$ cat src/rtl/fifo_read_engine_pkg.sv
// Shared definitions for the FIFO read engine.
// Contents:
//   DEPTH_DEF / WIDTH_DEF - default FIFO capacity and word width
//   LEVEL_W               - occupancy counter width for the default depth (0..DEPTH)
//   state_e               - read-engine FSM states
//   level_w()             - occupancy counter width for an arbitrary depth
package fifo_read_engine_pkg;

  localparam int DEPTH_DEF = 16;
  localparam int WIDTH_DEF = 8;
  localparam int LEVEL_W   = $clog2(DEPTH_DEF) + 1;

  typedef enum logic [1:0] {
    ST_IDLE   = 2'd0,
    ST_ACTIVE = 2'd1,
    ST_ERROR  = 2'd2
  } state_e;

  function automatic int level_w(input int depth);
    return $clog2(depth) + 1;
  endfunction

endpackage

$ cat src/rtl/fifo_read_engine_if.sv
// Valid/ready stream carrying words from the read engine to its consumer.
// Signals:
//   m_data  - stream word (engine -> consumer)
//   m_valid - m_data holds a word (engine -> consumer)
//   m_ready - consumer accepts the word this cycle (consumer -> engine)
// Modports: master (engine side), slave (consumer side).
interface fifo_read_engine_if
  import fifo_read_engine_pkg::*;
#(
  parameter int WIDTH = WIDTH_DEF
);

  logic [WIDTH-1:0] m_data;
  logic             m_valid;
  logic             m_ready;

  modport master (output m_data, output m_valid, input m_ready);
  modport slave  (input m_data, input m_valid, output m_ready);

endinterface

$ cat src/rtl/fifo_read_engine_skid_buf.sv
// Two-entry in-order skid buffer holding words returned by the FIFO.
// Ports:
//   clock, reset - clock and synchronous active-high reset (control only)
//   push_i/din_i - capture din_i this edge
//   pop_i        - oldest entry consumed this edge (only asserted while valid)
//   dout_o       - oldest entry, 0 when empty
//   valid_o      - buffer non-empty
//   count_o      - number of stored entries (0..2)
module read_skid_buf
  import fifo_read_engine_pkg::*;
#(
  parameter int WIDTH = WIDTH_DEF
) (
  input  logic             clock,
  input  logic             reset,
  input  logic             push_i,
  input  logic [WIDTH-1:0] din_i,
  input  logic             pop_i,
  output logic [WIDTH-1:0] dout_o,
  output logic             valid_o,
  output logic [1:0]       count_o
);

  logic [WIDTH-1:0] mem_q [2];
  logic             wr_ptr_q, wr_ptr_d;
  logic             rd_ptr_q, rd_ptr_d;
  logic [1:0]       count_q, count_d;

  always_comb begin
    wr_ptr_d = push_i ? ~wr_ptr_q : wr_ptr_q;
    rd_ptr_d = pop_i  ? ~rd_ptr_q : rd_ptr_q;
    count_d  = count_q;
    case ({push_i, pop_i})
      2'b10:   count_d = count_q + 2'd1;
      2'b01:   count_d = count_q - 2'd1;
      default: count_d = count_q;
    endcase
  end

  always_ff @(posedge clock) begin
    if (reset) begin
      wr_ptr_q <= 1'b0;
      rd_ptr_q <= 1'b0;
      count_q  <= 2'd0;
    end else begin
      wr_ptr_q <= wr_ptr_d;
      rd_ptr_q <= rd_ptr_d;
      count_q  <= count_d;
    end
  end

  // Storage carries no reset; an empty buffer presents zero instead.
  always_ff @(posedge clock) begin
    if (push_i) mem_q[wr_ptr_q] <= din_i;
  end

  assign valid_o = (count_q != 2'd0);
  assign dout_o  = valid_o ? mem_q[rd_ptr_q] : '0;
  assign count_o = count_q;

endmodule

$ cat src/rtl/fifo_read_engine.sv
// Read engine draining an external FIFO into a valid/ready stream.
// Tracks FIFO occupancy by snooping the writer strobe and counting its own
// reads, keeps at most two words buffered-or-in-flight, and latches sticky
// under/overflow errors. An underflow halts new reads until err_clear.
// Ports:
//   clock, reset          - clock and synchronous active-high reset
//   fifo_write_n          - snooped writer strobe (active-low)
//   fifo_read_n           - FIFO read strobe (active-low, combinational)
//   fifo_data_out         - FIFO read data, valid the cycle after a read edge
//   fifo_under_flow/over  - FIFO status flags
//   m_if                  - output stream (master modport)
//   level                 - tracked FIFO occupancy 0..DEPTH
//   err_under, err_over   - sticky error flags; err_clear clears both
module fifo_read_engine
  import fifo_read_engine_pkg::*;
#(
  parameter int DEPTH = DEPTH_DEF,
  parameter int WIDTH = WIDTH_DEF
) (
  input  logic                     clock,
  input  logic                     reset,
  input  logic                     fifo_write_n,
  output logic                     fifo_read_n,
  input  logic [WIDTH-1:0]         fifo_data_out,
  input  logic                     fifo_under_flow,
  input  logic                     fifo_over_flow,
  fifo_read_engine_if.master       m_if,
  output logic [$clog2(DEPTH):0]   level,
  output logic                     err_under,
  output logic                     err_over,
  input  logic                     err_clear
);

  localparam int LW = $clog2(DEPTH) + 1;
  localparam logic [LW-1:0] DEPTH_L = LW'(DEPTH);

  state_e          state_q, state_d;
  logic [LW-1:0]   level_q, level_d;
  logic            in_flight_q;
  logic            err_under_q, err_under_d;
  logic            err_over_q, err_over_d;
  logic [1:0]      buf_count;
  logic [1:0]      buf_count_d;
  logic [2:0]      demand;
  logic            pop, rd_issue, wr_seen, busy_d;

  assign pop     = m_if.m_valid & m_if.m_ready;
  assign wr_seen = ~fifo_write_n;

  // Words already committed downstream after this cycle's pop; a new read is
  // only issued while fewer than two are committed, so the skid buffer can
  // never overflow even when the consumer stalls.
  assign demand = {1'b0, buf_count} + {2'b00, in_flight_q} - {2'b00, pop};

  // Counter and error flag next-state.
  always_comb begin
    level_d = level_q;
    if (wr_seen && !rd_issue && (level_q < DEPTH_L)) level_d = level_q + 1'b1;
    else if (!wr_seen && rd_issue)                   level_d = level_q - 1'b1;

    err_under_d = err_under_q | fifo_under_flow | (rd_issue & (level_q == '0));
    err_over_d  = err_over_q  | fifo_over_flow;
    if (err_clear) begin
      err_under_d = 1'b0;
      err_over_d  = 1'b0;
    end
  end

  // FSM next-state and read strobe.
  always_comb begin
    rd_issue    = 1'b0;
    fifo_read_n = 1'b1;
    state_d     = state_q;
    buf_count_d = buf_count;
    busy_d      = 1'b0;

    if ((state_q != ST_ERROR) && (level_q != '0) && (demand < 3'd2)) rd_issue = 1'b1;
    fifo_read_n = ~rd_issue;

    buf_count_d = buf_count + {1'b0, in_flight_q} - {1'b0, pop};
    busy_d      = (buf_count_d != 2'd0) | rd_issue;

    if (err_under_d)  state_d = ST_ERROR;
    else if (busy_d)  state_d = ST_ACTIVE;
    else              state_d = ST_IDLE;
  end

  always_ff @(posedge clock) begin
    if (reset) begin
      state_q     <= ST_IDLE;
      level_q     <= '0;
      in_flight_q <= 1'b0;
      err_under_q <= 1'b0;
      err_over_q  <= 1'b0;
    end else begin
      state_q     <= state_d;
      level_q     <= level_d;
      in_flight_q <= rd_issue;
      err_under_q <= err_under_d;
      err_over_q  <= err_over_d;
    end
  end

  // Returned data is captured on the edge after the read was sampled.
  read_skid_buf #(.WIDTH(WIDTH)) u_skid (
    .clock   (clock),
    .reset   (reset),
    .push_i  (in_flight_q),
    .din_i   (fifo_data_out),
    .pop_i   (pop),
    .dout_o  (m_if.m_data),
    .valid_o (m_if.m_valid),
    .count_o (buf_count)
  );

  assign level     = level_q;
  assign err_under = err_under_q;
  assign err_over  = err_over_q;

endmodule

$ cat src/flat_wrapper.sv
// flat-port wrapper written by rule: the top's interface ports become plain ports
module fifo_read_engine_flat import fifo_read_engine_pkg::*;
#(
  parameter int DEPTH = DEPTH_DEF,
  parameter int WIDTH = WIDTH_DEF
)
  (clock, reset, fifo_write_n, fifo_read_n, fifo_data_out, fifo_under_flow, fifo_over_flow, level, err_under, err_over, err_clear, m_if_m_data, m_if_m_valid, m_if_m_ready);
  fifo_read_engine_if #(.WIDTH(WIDTH)) m_if_i ();
  input  logic clock;
  input  logic reset;
  input  logic fifo_write_n;
  output logic fifo_read_n;
  input  logic [WIDTH-1:0] fifo_data_out;
  input  logic fifo_under_flow;
  input  logic fifo_over_flow;
  output logic [$clog2(DEPTH):0] level;
  output logic err_under;
  output logic err_over;
  input  logic err_clear;
  output wire logic [$bits(m_if_i.m_data)-1:0] m_if_m_data;
  output wire logic [$bits(m_if_i.m_valid)-1:0] m_if_m_valid;
  input wire logic [$bits(m_if_i.m_ready)-1:0] m_if_m_ready;
  assign m_if_m_data = m_if_i.m_data;
  assign m_if_m_valid = m_if_i.m_valid;
  assign m_if_i.m_ready = m_if_m_ready;
  fifo_read_engine #(.DEPTH(DEPTH), .WIDTH(WIDTH)) u_core (.clock(clock), .reset(reset), .fifo_write_n(fifo_write_n), .fifo_read_n(fifo_read_n), .fifo_data_out(fifo_data_out), .fifo_under_flow(fifo_under_flow), .fifo_over_flow(fifo_over_flow), .m_if(m_if_i), .level(level), .err_under(err_under), .err_over(err_over), .err_clear(err_clear));
endmodule
$ cat config.mk
export PLATFORM = asap7
export DESIGN_NAME = fifo_read_engine_flat
export DESIGN_NICKNAME = d
export VERILOG_FILES = /design/src/rtl/fifo_read_engine_pkg.sv /design/src/rtl/fifo_read_engine_if.sv /design/src/rtl/fifo_read_engine_skid_buf.sv /design/src/rtl/fifo_read_engine.sv /design/src/flat_wrapper.sv
export SDC_FILE = /design/constraint.sdc
export NUM_CORES = 1
export LEC_CHECK = 0
export BUFFER_PORTS_ARGS = -buffer_cell BUFx2_ASAP7_75t_R
export CAP_MARGIN = 20
export CORE_MARGIN = 0.5
export CORE_UTILIZATION = 31
export CORNER = TC
export CTS_BUF_LIST = BUFx16f_ASAP7_75t_R
export CTS_CLUSTER_DIAMETER = 25
export CTS_CLUSTER_SIZE = 20
export DETAILED_ROUTE_END_ITERATION = 8
export GPL_TIMING_DRIVEN = 0
export MAX_ROUTING_LAYER = M5
export SLEW_MARGIN = 20
export SYNTH_ARGS = -nofsm -noshare
export SYNTH_HDL_FRONTEND = slang
export SYNTH_SLANG_ARGS = --single-unit
$ cat constraint.sdc
# times in ps, capacitances in fF
create_clock -name clock -period 440 [get_ports clock]
set_input_delay 88 -clock clock [delete_from_list [all_inputs] [get_ports clock]]
set_output_delay 88 -clock clock [all_outputs]
set_load 5 [all_outputs]
# Yosys cells after proc, flatten, opt, wreduce, memory -nomap -nowiden
# Memory sizes are Yosys's and may differ from the RTL's. A register that Yosys moved wholly into a read port is not among the register bits.
# Index checks and enable logic that the tools add are counted.
[op_classes]
addsub = 8
n_lt_le_gt_ge = 2
n_eq_ne = 3
mux = 12
bitwise = 10
reduce_logical = 14
[ops]
columns = ["operator", "count"]
rows = [
  ["5-bit two-way mux", 2],
  ["8-bit two-way mux", 1],
  ["2-bit nonzero test", 4],
  ["1-bit two-way mux", 7],
  ["5-bit by 1-bit adder with 5-bit output (second input constant)", 1],
  ["1-bit logical AND", 5],
  ["5-bit zero test", 1],
  ["5-bit < comparator (second input constant)", 1],
  ["5-bit nonzero test", 1],
  ["5-bit by 1-bit subtractor with 5-bit output (second input constant)", 1],
  ["1-bit NOT", 4],
  ["1-bit bitwise OR", 4],
  ["2-bit one-hot mux with 2 select lines", 1],
  ["2-bit OR reduction", 2],
  ["2-bit by 1-bit adder with 3-bit output", 1],
  ["3-bit by 2-bit < comparator with 1-bit output (second input constant)", 1],
  ["3-bit by 1-bit subtractor with 3-bit output", 1],
  ["2-bit by 1-bit adder with 2-bit output", 1],
  ["2-bit by 1-bit adder with 2-bit output (second input constant)", 1],
  ["1-bit bitwise AND", 2],
  ["2-bit by 1-bit == test with 1-bit output (second input constant)", 1],
  ["2-bit == test (second input constant)", 1],
  ["2-bit two-way mux", 1],
  ["2-bit inequality test (second input constant)", 1],
  ["3 further kinds", 3],
]
[totals]
ff_bits = 14
ramBits = 16
n_memories = 1
[memory_table]
columns = ["name", "words", "width", "read_ports", "rd_clocked_by_memory_dff", "wr", "line_no", "rtl"]
rows = [
  ["u_core.u_skid.mem_q", 2, 8, 1, 1, 1, "fifo_read_engine_skid_buf.sv:24", "logic [WIDTH-1:0] mem_q [2];"],
]

# Longest topological paths before layout
# Gate-level depths: netlist (run 1).
[depth]
depth_word = 10
depth_mapped = 11

# By module
# From an unflattened synthesis (run 1), not the netlist that was laid out.
[unflattened]
cells_unflattened = 184
hier_area_um2 = 23.503
[modules_own_cells]
columns = ["module", "n_inst", "cells_per_inst", "area_each_um2", "seq_area_each_um2"]
rows = [
  ["read_skid_buf", 1, 102, 13.647, 6.124],
  ["fifo_read_engine", 1, 82, 9.856, 2.624],
]

# Worst setup path before layout (run 1)
# OpenSTA, ideal clock, no wires.
[synth_path]
kind = "input -> register"
startpoint = "input m_if_m_ready"
endpoint = "register u_core.level_q[3] (netlist: u_core.level[3])"
arrival_time_ps = 385.9
slack_ps = 34.6
path_stages = 11
path_buffers = 2
path_cell_list = "BUFx3 > OA21x2 > AO221x1 > BUFx2 > AOI21x1 > MAJx3 > FAx1 > INVx1 > AO211x2 > AND4x1 > AO21x1"
[synth_between]
elab_chain_len = 9
elab_cells_between_ends = 11
[synth_rtl]
columns = ["element", "line_no", "rtl"]
rows = [
  ["from (decl)", "flat_wrapper.sv:22", "input wire logic [$bits(m_if_i.m_ready)-1:0] m_if_m_ready;"],
  ["1-bit bitwise AND *", "fifo_read_engine.sv:47", "assign pop = m_if.m_valid & m_if.m_ready;"],
  ["3-bit by 1-bit subtractor with 3-bit output *", "fifo_read_engine.sv:53", "assign demand = {1'b0, buf_count} + {2'b00, in_flight_q} - {2'b00, pop};"],
  ["3-bit by 2-bit < comparator with 1-bit output *", "fifo_read_engine.sv:77", "if ((state_q != ST_ERROR) && (level_q != '0) && (demand < 3'd2)) rd_issue = 1'b1;"],
  ["1-bit logical AND *", "fifo_read_engine.sv:77", ""],
  ["1-bit two-way mux *", "fifo_read_engine.sv:77", ""],
  ["1-bit zero test", "fifo_read_engine.sv:58", "if (wr_seen && !rd_issue && (level_q < DEPTH_L)) level_d = level_q + 1'b1;"],
  ["1-bit logical AND (2 in a row)", "fifo_read_engine.sv:58", ""],
  ["5-bit two-way mux or 2-bit nonzero test (tied branches)", "--", ""],
  ["to (signal assigned)", "fifo_read_engine.sv:97", "level_q <= level_d;"],
  ["to (decl)", "fifo_read_engine.sv:38", "logic [LW-1:0] level_q, level_d;"],
]
# Every way passes the cells marked *; elsewhere a longest branch is shown, timed or not.
# A chain may end at the register's enable or synchronous reset.

# Worst setup path in the final report (run 1)
[layout_path]
startpoint = "register u_core.level_q[0] (netlist: u_core.level[0])"
endpoint = "register u_core.level_q[3] (netlist: u_core.level[3])"
[layout_between]
elab_chain_len = 8
elab_cells_between_ends = 14
[layout_rtl]
columns = ["element"]
rows = [
  ["branches (longest 8 deep; another with 5-bit by 1-bit subtractor with 5-bit output)"],
]
# Several ways; the timed one is not identified. The select of a mux whose other input is x is not followed.

==> impl_metrics.env, run 1 <==
export IMPL_status="finished clean"
export IMPL_drv_cap=0
export IMPL_yosysTopAreaCellShare_pct=40.16
export IMPL_gp_congestion=0.5356
export IMPL_first_pass_iters=3
export IMPL_reg2reg_depth=10
export IMPL_multi_input_area_um2=11.17
export IMPL_rows=30
export IMPL_total_power_w=0.0004954
export IMPL_switchingPower_w=0.0001747
export IMPL_p_comb_share_pct=43.3
export IMPL_clock_sinks=30
export IMPL_die_h_um=9.382
export IMPL_synth_simple_area_share_pct=22.16
export IMPL_synth_cell_types=30
export IMPL_fin_crit_sh_pct=90.06
export IMPL_finalSetupViolations=0
export IMPL_hold_viol=0
export IMPL_cts_buffer_depth=2
export IMPL_drc_errors=0
export IMPL_routed_wl_um=370
export IMPL_critical_path_arrival_ps=422
export IMPL_fp_dieW_um=9.382
export IMPL_r2r_end="u_core.level[3]$_SDFFE_PP0P_"
export IMPL_critical_path_required_ps=466
export IMPL_clockRootBuffer="BUFx16f"
export IMPL_path_max_fanout=9
export IMPL_slew_headroom_pct=64.94
export IMPL_min_from="u_core.u_skid.mem_q[1][3]$_DFFE_PP_"
export IMPL_antenna_cells=0
export IMPL_path_clk_slew_ps=9
export IMPL_cts_setup_buffers=0
export IMPL_critPathKind="reg -> reg"
export IMPL_synthTopCellsByArea="DFFHQNx1 (40%), AO21x1 (8.8%), NOR2x1 (8.0%)"
export IMPL_port_buffers=30
export IMPL_tns_ps=0
export IMPL_leakagePower_nw=23.63
export IMPL_cts_tree="built"
export IMPL_netSwitchingFraction_pct=35.27
export IMPL_syn_to_final_growth_pct=26.03
export IMPL_grt_start_max_net_pins=11
export IMPL_vias_per_cell=5.670
export IMPL_grt_util_all_layers_pct=7.297
export IMPL_num_vias=1514
export IMPL_synth_area_leader_cell="DFFHQNx1"
export IMPL_peakVddDrop_uv=3513
export IMPL_grt_pass1_wl_um=619
export IMPL_synth_main_ff_cell="DFFHQNx1"
export IMPL_start_util_pct=32.34
export IMPL_synth_avg_cell_area_um2=0.1281
export IMPL_synth_compound_area_share_pct=26.77
export IMPL_intPower_w=0.0003206
export IMPL_m3WireLength_um=167
export IMPL_ys_seq_area_share_pct=40.16
export IMPL_die_area_um2=88.02
export IMPL_io_pins=32
export IMPL_synth_comb_area_leader="compound AO/OA/AOI/OAI gates"
export IMPL_instances_no_fill=267
export IMPL_grt_ovfl_total=0
export IMPL_clkPwrFrac_pct=23.3
export IMPL_synth_nets=186
export IMPL_dp_hpwl_um=260.5
export IMPL_wl_m4_um=24
export IMPL_layout_common_cells="BUFx2 (36), DFFHQNx1 (30), AO21x1 (22)"
export IMPL_end_kind="flop"
export IMPL_ff_latch_area_um2=8.748
export IMPL_fillerInstances=345
export IMPL_synthXorXnorAreaFrac_pct=0.7363
export IMPL_min_to="u_core.u_skid.mem_q[1][3]$_DFFE_PP_"
export IMPL_netlist_instances=170
export IMPL_synth_fa_ha_area_share_pct=1.606
export IMPL_rr_startpoint="u_core.level[0]$_SDFFE_PP0P_"
export IMPL_grt_pass1_vias=1443
export IMPL_postRouteAntennaNets=0
export IMPL_finalClockSkew_ps=2.053
export IMPL_period_needed_ps=396.3
export IMPL_yosysWarnings=1
export IMPL_layout_drive_gt1_share_pct=36.71
export IMPL_worst_pin_slew_ps=112.2
export IMPL_hold_path_class="reg -> reg"
export IMPL_final_cell_area_um2=27.45
export IMPL_p_seq_share_pct=33.4
export IMPL_async_flop_share_pct=0
export IMPL_cts_hold_buf=0
export IMPL_placed_cells=260
export IMPL_dr_max_layer_used="M5"
export IMPL_clock_fmax_mhz=2523
export IMPL_syn_area_um2=21.78
export IMPL_wl_per_cell_um=1.386
export IMPL_cts_inserted_buffers=5
export IMPL_drtIter0Drc=21
export IMPL_hold_depth=2
export IMPL_core_area_um2=67.36
export IMPL_layout_commonest_cell="BUFx2"
export IMPL_startpoint_type="flop"
export IMPL_routedLengthm2_um=164
export IMPL_cts_max_level=2
export IMPL_nets=223
export IMPL_clkLatencyLatePin_ps=39
export IMPL_dpl_cell_area_um2=25.72
export IMPL_reg2reg_slack_ps=44
export IMPL_cellPowerDensity_nw_per_um2=18040
export IMPL_rsz0062_at_grt="false"
export IMPL_drv_slew=0
export IMPL_ys_ff_latch=30
export IMPL_cts_resized=0
## per-stage QoR
step	worst slack, ps	utilization [%]	hold slack [ps]
global placement	18.85	38.18	66.88
finish	43.72	40.76	67.19
detailed placement	18.42	38.18	66.68
CTS	45.39	40.76	67.33
floorplan	34.63	-	65.77
global route	31.58	40.76	69.46
## critical path, cell delays in order, from the launching register on
cell      delay [ps]
DFFHQNx1          52
BUFx6f            23
AND3x2            32
AOI221x1          57
AOI21x1           62
MAJx3             42
FAx1              22
INVx1             18
AO211x2           27
AND4x1            31
AO21x1            16
## cells by family after synthesis
family / after synthesis
AND/OR/NAND/NOR: 54
AO/OA/AOI/OAI: 52
buffers and inverters: 31
flip-flops: 30
adder cells (fa/ha/maj): 2
XOR/XNOR: 1
## synthesized netlist by cell type (2+ instances only)
cell type and instances:
OA21x2 7, BUFx3 2, AND2x2 6, AOI221x1 3, DFFHQNx1 30, AO21x1 22, AOI21x1 5, AND3x1 5
OAI21x1 3, OR3x1 4, INVx1 20, BUFx2 6, NAND2x1 14, NOR2x1 20, OA211x2 8
## power groups by stage
stage	sequential, W	combinational, W	clock (W)
2_1_floorplan	0.000165	0.000184	0
3_3_place_gp	0.000167	0.000214	0
3_5_place_dp	0.000167	0.000214	0
4_1_cts	0.000165	0.000215	0.000117
5_1_grt	0.000167	0.000225	0.000120
6_report	0.000165	0.000215	0.000116
## layout make-up
class | count | area share, %
well taps | 60 | 6.373
clock inverters | 2 | 0.4780
multi-input cells | 109 | 40.68
flip-flops and latches | 30 | 31.86
repair buffers | 30 | 7.966
plain buffers | 10 | 3.399
clock buffers | 5 | 5.842
inverters | 21 | 3.399
## state kept, by name, indices dropped and copies added, names as in the netlist, named ones only
register and flops:
u_core.u_skid.count_o 2, u_core.state_q 1, u_core.u_skid.wr_ptr_q 1, u_core.err_over 1, u_core.in_flight_q 1, u_core.u_skid.rd_ptr_q 1
u_core.level 5, u_core.err_under 1, u_core.u_skid.mem_q 16
## metal layers
metal	GRT usage, %	vias to the layer above
M1	-	640
M2	12.85	802
M3	9.989	55
M4	2.302	17
M5	2.496	0
M6	-	0
M7	-	-
## how the worst max path moves through the flow
stage | endpoint | depth (start not counted) | startpoint | slack, ps
after floorplan | u_core.level[3]$_SDFFE_PP0P_ | 11 | m_if_m_ready | 35
after global placement | u_core.level[3]$_SDFFE_PP0P_ | 11 | m_if_m_ready | 19
after detailed placement | u_core.level[3]$_SDFFE_PP0P_ | 11 | m_if_m_ready | 18
after CTS | u_core.level[3]$_SDFFE_PP0P_ | 10 | u_core.level[0]$_SDFFE_PP0P_ | 45
after global routing | u_core.level[3]$_SDFFE_PP0P_ | 10 | u_core.level[0]$_SDFFE_PP0P_ | 32
final | u_core.level[3]$_SDFFE_PP0P_ | 10 | u_core.level[0]$_SDFFE_PP0P_ | 44
Note: power is estimated with default switching activity, not from simulation.
==> run 2: changes to the inputs <==
--- a/config.mk
+++ b/config.mk
@@ -16,6 +16,7 @@
 export DETAILED_ROUTE_END_ITERATION = 8
 export GPL_TIMING_DRIVEN = 0
 export MAX_ROUTING_LAYER = M5
+export RECOVER_POWER = 25
 export SLEW_MARGIN = 20
 export SYNTH_ARGS = -nofsm -noshare
 export SYNTH_HDL_FRONTEND = slang
==> run 2 against run 1 <==
Clock skew stayed put; clock power hardly changed; sequential share of layout area is 0.14 points higher; critical path type unchanged; largest power group unchanged; setup slack hardly changed; power is 0.49% lower; die area stayed put; utilization is 0.17 points lower.
==> impl_metrics.env, run 2 (same netlist as run 1, synthesis figures left out) <==
export IMPL_antenna_cells=0
export IMPL_fillerInstances=348
export IMPL_cts_setup_buffers=0
export IMPL_cellPowerDensity_nw_per_um2=18030
export IMPL_first_pass_iters=3
export IMPL_whs_ps=67.19
export IMPL_total_power_w=0.0004930
export IMPL_cts_buffer_depth=2
export IMPL_critPathKind="reg -> reg"
export IMPL_rsz0062_at_grt="false"
export IMPL_end_kind="flop"
export IMPL_grt_pass1_vias=1443
export IMPL_finalClockSkew_ps=2.053
export IMPL_fin_crit_sh_pct=90.06
export IMPL_finalSetupViolations=0
export IMPL_dp_hpwl_um=260.5
export IMPL_port_buffers=30
export IMPL_grt_pass1_wl_um=619
export IMPL_layout_common_cells="BUFx2 (38), DFFHQNx1 (30), AO21x1 (22)"
export IMPL_tns_ps=0
export IMPL_clkLatencyLatePin_ps=39
export IMPL_syn_to_final_growth_pct=25.50
export IMPL_grt_util_all_layers_pct=7.297
export IMPL_startpoint_type="flop"
export IMPL_num_vias=1514
export IMPL_core_area_um2=67.36
export IMPL_layout_drive_gt1_share_pct=36.71
export IMPL_period_needed_ps=396.3
export IMPL_start_util_pct=32.34
export IMPL_routed_wl_um=370
export IMPL_postRouteAntennaNets=0
export IMPL_cts_inserted_buffers=5
export IMPL_grt_start_max_net_pins=11
export IMPL_cts_resized=0
export IMPL_cts_tree="built"
export IMPL_drtIter0Drc=21
export IMPL_critical_path_arrival_ps=422
export IMPL_vias_per_cell=5.670
export IMPL_largest_reg_flops=16
export IMPL_fp_dieW_um=9.382
export IMPL_hold_viol=0
export IMPL_leakagePower_nw=23.33
export IMPL_layout_commonest_cell="BUFx2"
export IMPL_die_area_um2=88.02
export IMPL_path_clk_slew_ps=9
export IMPL_top_register="u_core.u_skid.mem_q"
export IMPL_clockRootBuffer="BUFx16f"
export IMPL_path_max_fanout=9
export IMPL_peakVddDrop_uv=3504
export IMPL_cts_max_level=2
export IMPL_cts_hold_buf=0
export IMPL_clock_fmax_mhz=2523
export IMPL_nets=223
export IMPL_critical_path_required_ps=466
export IMPL_status="finished clean"
export IMPL_slew_headroom_pct=64.94
export IMPL_grt_ovfl_total=0
export IMPL_rows=30
export IMPL_wl_per_cell_um=1.386
export IMPL_drv_cap=0
export IMPL_die_h_um=9.382
export IMPL_clock_sinks=30
export IMPL_gp_congestion=0.5356
export IMPL_io_pins=32
export IMPL_worst_pin_slew_ps=112.2
export IMPL_drc_errors=0
export IMPL_reg2reg_slack_ps=44
export IMPL_drv_slew=0
export IMPL_hold_path_class="reg -> reg"
==> run 2: cell type report <==
cell class | count | area [µm²] | area share [%]
Tap cell | 60 | 1.750 | 6.400
Sequential cell | 30 | 8.748 | 32.00
Multi-Input combinational cell | 109 | 11.17 | 40.85
Clock buffer | 5 | 1.604 | 5.867
Inverter | 21 | 0.9331 | 3.413
Timing Repair Buffer | 30 | 2.187 | 8.000
Buffer | 10 | 0.8165 | 2.987
Clock inverter | 2 | 0.1312 | 0.4800
==> run 2: power breakdown <==
| group | switching, W | internal [W] |
|---|---|---|
| clock network | 0.0000359 | 0.0000797 |
| registers | 0.0000244 | 0.000141 |
| logic | 0.000114 | 0.0000980 |
==> run 2: worst paths after layout <==
kind / depth (start not counted) / start / endpoint
worst max-delay path: 10 / u_core.level[0]$_SDFFE_PP0P_ / u_core.level[3]$_SDFFE_PP0P_
worst min register to register: 2 / u_core.u_skid.mem_q[1][3]$_DFFE_PP_ / u_core.u_skid.mem_q[1][3]$_DFFE_PP_
worst max register to register: 10 / u_core.level[0]$_SDFFE_PP0P_ / u_core.level[3]$_SDFFE_PP0P_
worst min-delay path: 2 / u_core.u_skid.mem_q[1][3]$_DFFE_PP_ / u_core.u_skid.mem_q[1][3]$_DFFE_PP_
==> run 2: critical path, stage by stage (launching register included) <==
cell      delay, ps
DFFHQNx1         52
BUFx6f           23
AND3x2           32
AOI221x1         57
AOI21x1          62
MAJx3            42
FAx1             22
INVx1            18
AO211x2          27
AND4x1           31
AO21x1           16
==> run 2: per-layer routing <==
layer / vias to the layer above / track usage [%] / wire (µm) / share of wire, %
M7: - / - / 0 / 0
M3: 55 / 9.989 / 167 / 45
M6: 0 / - / 0 / 0
M1: 640 / - / - / -
M5: 0 / 2.496 / 13 / 3.5
M2: 802 / 12.85 / 165 / 45
M4: 17 / 2.302 / 24 / 6.5
==> run 2: through the flow <==
step	worst slack [ps]	utilization [%]	cells	cell area, µm²
3_3_place_gp	18.85	38.18	260	25.72
6_report	43.72	40.58	267	27.34
5_1_grt	31.58	40.58	267	27.34
3_5_place_dp	18.42	38.18	260	25.72
4_1_cts	45.39	40.76	267	27.45
2_1_floorplan	34.63	-	170	21.78
==> run 3: changes to the inputs <==
--- a/config.mk
+++ b/config.mk
@@ -16,6 +16,7 @@
 export DETAILED_ROUTE_END_ITERATION = 8
 export GPL_TIMING_DRIVEN = 0
 export MAX_ROUTING_LAYER = M5
+export PLACE_DENSITY_LB_ADDON = 0.12
 export RECOVER_POWER = 25
 export SLEW_MARGIN = 20
 export SYNTH_ARGS = -nofsm -noshare
==> constraint.sdc (replaced) <==
# times in ps, capacitances in fF
create_clock -name clock -period 440 [get_ports clock]
set_input_delay 88 -clock clock [delete_from_list [all_inputs] [get_ports clock]]
set_output_delay 88 -clock clock [all_outputs]
set_load 2 [all_outputs]
==> run 3 against run 2 <==
Non-clock buffer count unchanged; sequential power about the same; global-route usage up 0.49 points; combinational power down 7%; critical path depth unchanged; first-iteration DRC count up 52%; utilization up 0.45 points; clock skew up 0.27 ps; power up 0.58%; largest power group unchanged; wire length up 6.5%; critical endpoint unchanged; sequential share of layout area down 0.35 points; maximum frequency down 0.61%.
==> impl_metrics.env, run 3 (same netlist as run 1, synthesis figures left out) <==
export IMPL_pre_cts_slack_ps=16.77
export IMPL_min_from="u_core.err_over$_SDFF_PP0_"
export IMPL_drv_slew=0
export IMPL_antenna_cells=0
export IMPL_dp_hpwl_um=292.9
export IMPL_reg2reg_slack_ps=41
export IMPL_cts_inserted_buffers=5
export IMPL_io_pins=32
export IMPL_period_needed_ps=398.7
export IMPL_whs_ps=67.72
export IMPL_layout_setup_ws_ps=41.30
export IMPL_tns_ps=0
export IMPL_grt_start_max_net_pins=11
export IMPL_cts_setup_buffers=0
export IMPL_finalSetupViolations=0
export IMPL_cts_resized=0
export IMPL_clockRootBuffer="BUFx16f"
export IMPL_drtIter0Drc=32
export IMPL_gp_congestion=0.5350
export IMPL_rows=30
export IMPL_core_area_um2=67.36
export IMPL_finalClockSkew_ps=2.324
export IMPL_cts_tree="built"
export IMPL_peakVddDrop_uv=3363
export IMPL_port_buffers=30
export IMPL_cts_max_level=2
export IMPL_layout_common_cells="BUFx2 (38), DFFHQNx1 (30), AO21x1 (22)"
export IMPL_postRouteAntennaNets=0
export IMPL_path_max_fanout=9
export IMPL_rsz0062_at_grt="false"
export IMPL_cts_hold_buf=0
export IMPL_routed_wl_um=394
export IMPL_multi_input_area_um2=11.17
export IMPL_leakagePower_nw=23.82
export IMPL_path_cells="BUFx6f > AND3x2 > AOI221x1 > AOI21x1 > MAJx3 > FAx1 > INVx1 > AO211x2 > AND4x1 > AO21x1"
export IMPL_rr_startpoint="u_core.level[0]$_SDFFE_PP0P_"
export IMPL_clock_fmax_mhz=2508
export IMPL_wl_per_cell_um=1.470
export IMPL_layout_drive_gt1_share_pct=37.02
export IMPL_hold_viol=0
export IMPL_critical_path_required_ps=466
export IMPL_syn_to_final_growth_pct=26.90
export IMPL_fin_crit_sh_pct=90.61
export IMPL_num_vias=1539
export IMPL_hold_path_class="reg -> reg"
export IMPL_grt_ovfl_total=0
export IMPL_hold_depth=2
export IMPL_grt_pass1_wl_um=669
export IMPL_grt_util_all_layers_pct=7.789
export IMPL_critPathKind="reg -> reg"
export IMPL_reg2reg_depth=10
export IMPL_die_h_um=9.382
export IMPL_fp_dieW_um=9.382
export IMPL_nets=223
export IMPL_clkLatencyLatePin_ps=39
export IMPL_r2r_end="u_core.level[3]$_SDFFE_PP0P_"
export IMPL_first_pass_iters=3
export IMPL_slew_headroom_pct=65.59
export IMPL_max_stage_delay_ps=61
export IMPL_start_util_pct=32.34
export IMPL_final_cell_area_um2=27.64
export IMPL_vias_per_cell=5.743
export IMPL_clock_sinks=30
export IMPL_largest_reg_flops=16
export IMPL_drv_cap=0
export IMPL_cellPowerDensity_nw_per_um2=17940
export IMPL_drc_errors=0
export IMPL_startpoint_type="flop"
export IMPL_top_register="u_core.u_skid.mem_q"
export IMPL_critical_path_arrival_ps=424
export IMPL_ff_latch_area_um2=8.748
export IMPL_dpl_cell_area_um2=25.72
export IMPL_end_kind="flop"
export IMPL_grt_pass1_vias=1527
export IMPL_min_to="u_core.err_over$_SDFF_PP0_"
export IMPL_worst_pin_slew_ps=110.1
export IMPL_crit_slowest_cell="AOI21x1"
export IMPL_cts_buffer_depth=2
export IMPL_status="finished clean"
export IMPL_fillerInstances=370
export IMPL_layout_commonest_cell="BUFx2"
export IMPL_die_area_um2=88.02
export IMPL_path_clk_slew_ps=10
-- run 3: changes by cell type in the layout (fill, tap and decap cells not counted), sizes merged --
cell / delta
BUF: +1
-- run 3: per-layer routing --
metal  up-vias  part of all wire, %  track usage [%]  wire, µm
M4          29                  5.6            1.926        22
M1         641                    -                -         -
M3          64                   47            10.74       184
M5           0                  5.1            2.692        20
M6           0                    0                -         0
M7           -                    0                -         0
M2         805                   42            14.08       167
-- run 3: power breakdown --
group | leakage, nW | total, W | internal [W] | switching (W)
combinational | 13.8 | 0.000198 | 0.0000977 | 0.0000999
sequential | 6.80 | 0.000165 | 0.000141 | 0.0000247
clock | 3.17 | 0.000133 | 0.0000948 | 0.0000381
-- run 3: how the worst max path moves through the flow --
stage / end / slack (ps) / cells after the start / from
after detailed placement: u_core.level[3]$_SDFFE_PP0P_ / 17 / 11 / m_if_m_ready
after global placement: u_core.level[3]$_SDFFE_PP0P_ / 18 / 11 / m_if_m_ready
after CTS: u_core.level[3]$_SDFFE_PP0P_ / 43 / 10 / u_core.level[0]$_SDFFE_PP0P_
after global routing: u_core.level[3]$_SDFFE_PP0P_ / 29 / 10 / u_core.level[0]$_SDFFE_PP0P_
after floorplan: u_core.level[3]$_SDFFE_PP0P_ / 35 / 11 / m_if_m_ready
final: u_core.level[3]$_SDFFE_PP0P_ / 41 / 10 / u_core.level[0]$_SDFFE_PP0P_
-- run 3: final cells by class --
class                           instances  area share (%)
Sequential cell                        30           31.65
Inverter                               21           3.376
Tap cell                               60           6.329
Clock inverter                          2          0.4219
Timing Repair Buffer                   30           7.911
Buffer                                 10           2.954
Multi-Input combinational cell        109           40.40
Clock buffer                            6           6.962
-- run 3: per-stage QoR --
stage                     utilization [%]  std cells  total power [W]
after floorplan                         -        170        0.0003335
after global placement              38.18        260        0.0003652
after detailed placement            38.18        260        0.0003681
after CTS                           41.21        268        0.0005014
after global routing                41.04        268        0.0005132
final                               41.04        268        0.0004958
-- run 3: critical path: cells and delay by family (launching register included) --
| kind | cells | cell delay [ps] |
|---|---|---|
| fa+ha+maj | 2 | 64 |
| compound gates | 4 | 161 |
| simple gates | 2 | 64 |
| flops | 1 | 52 |
| buf+inv | 2 | 41 |
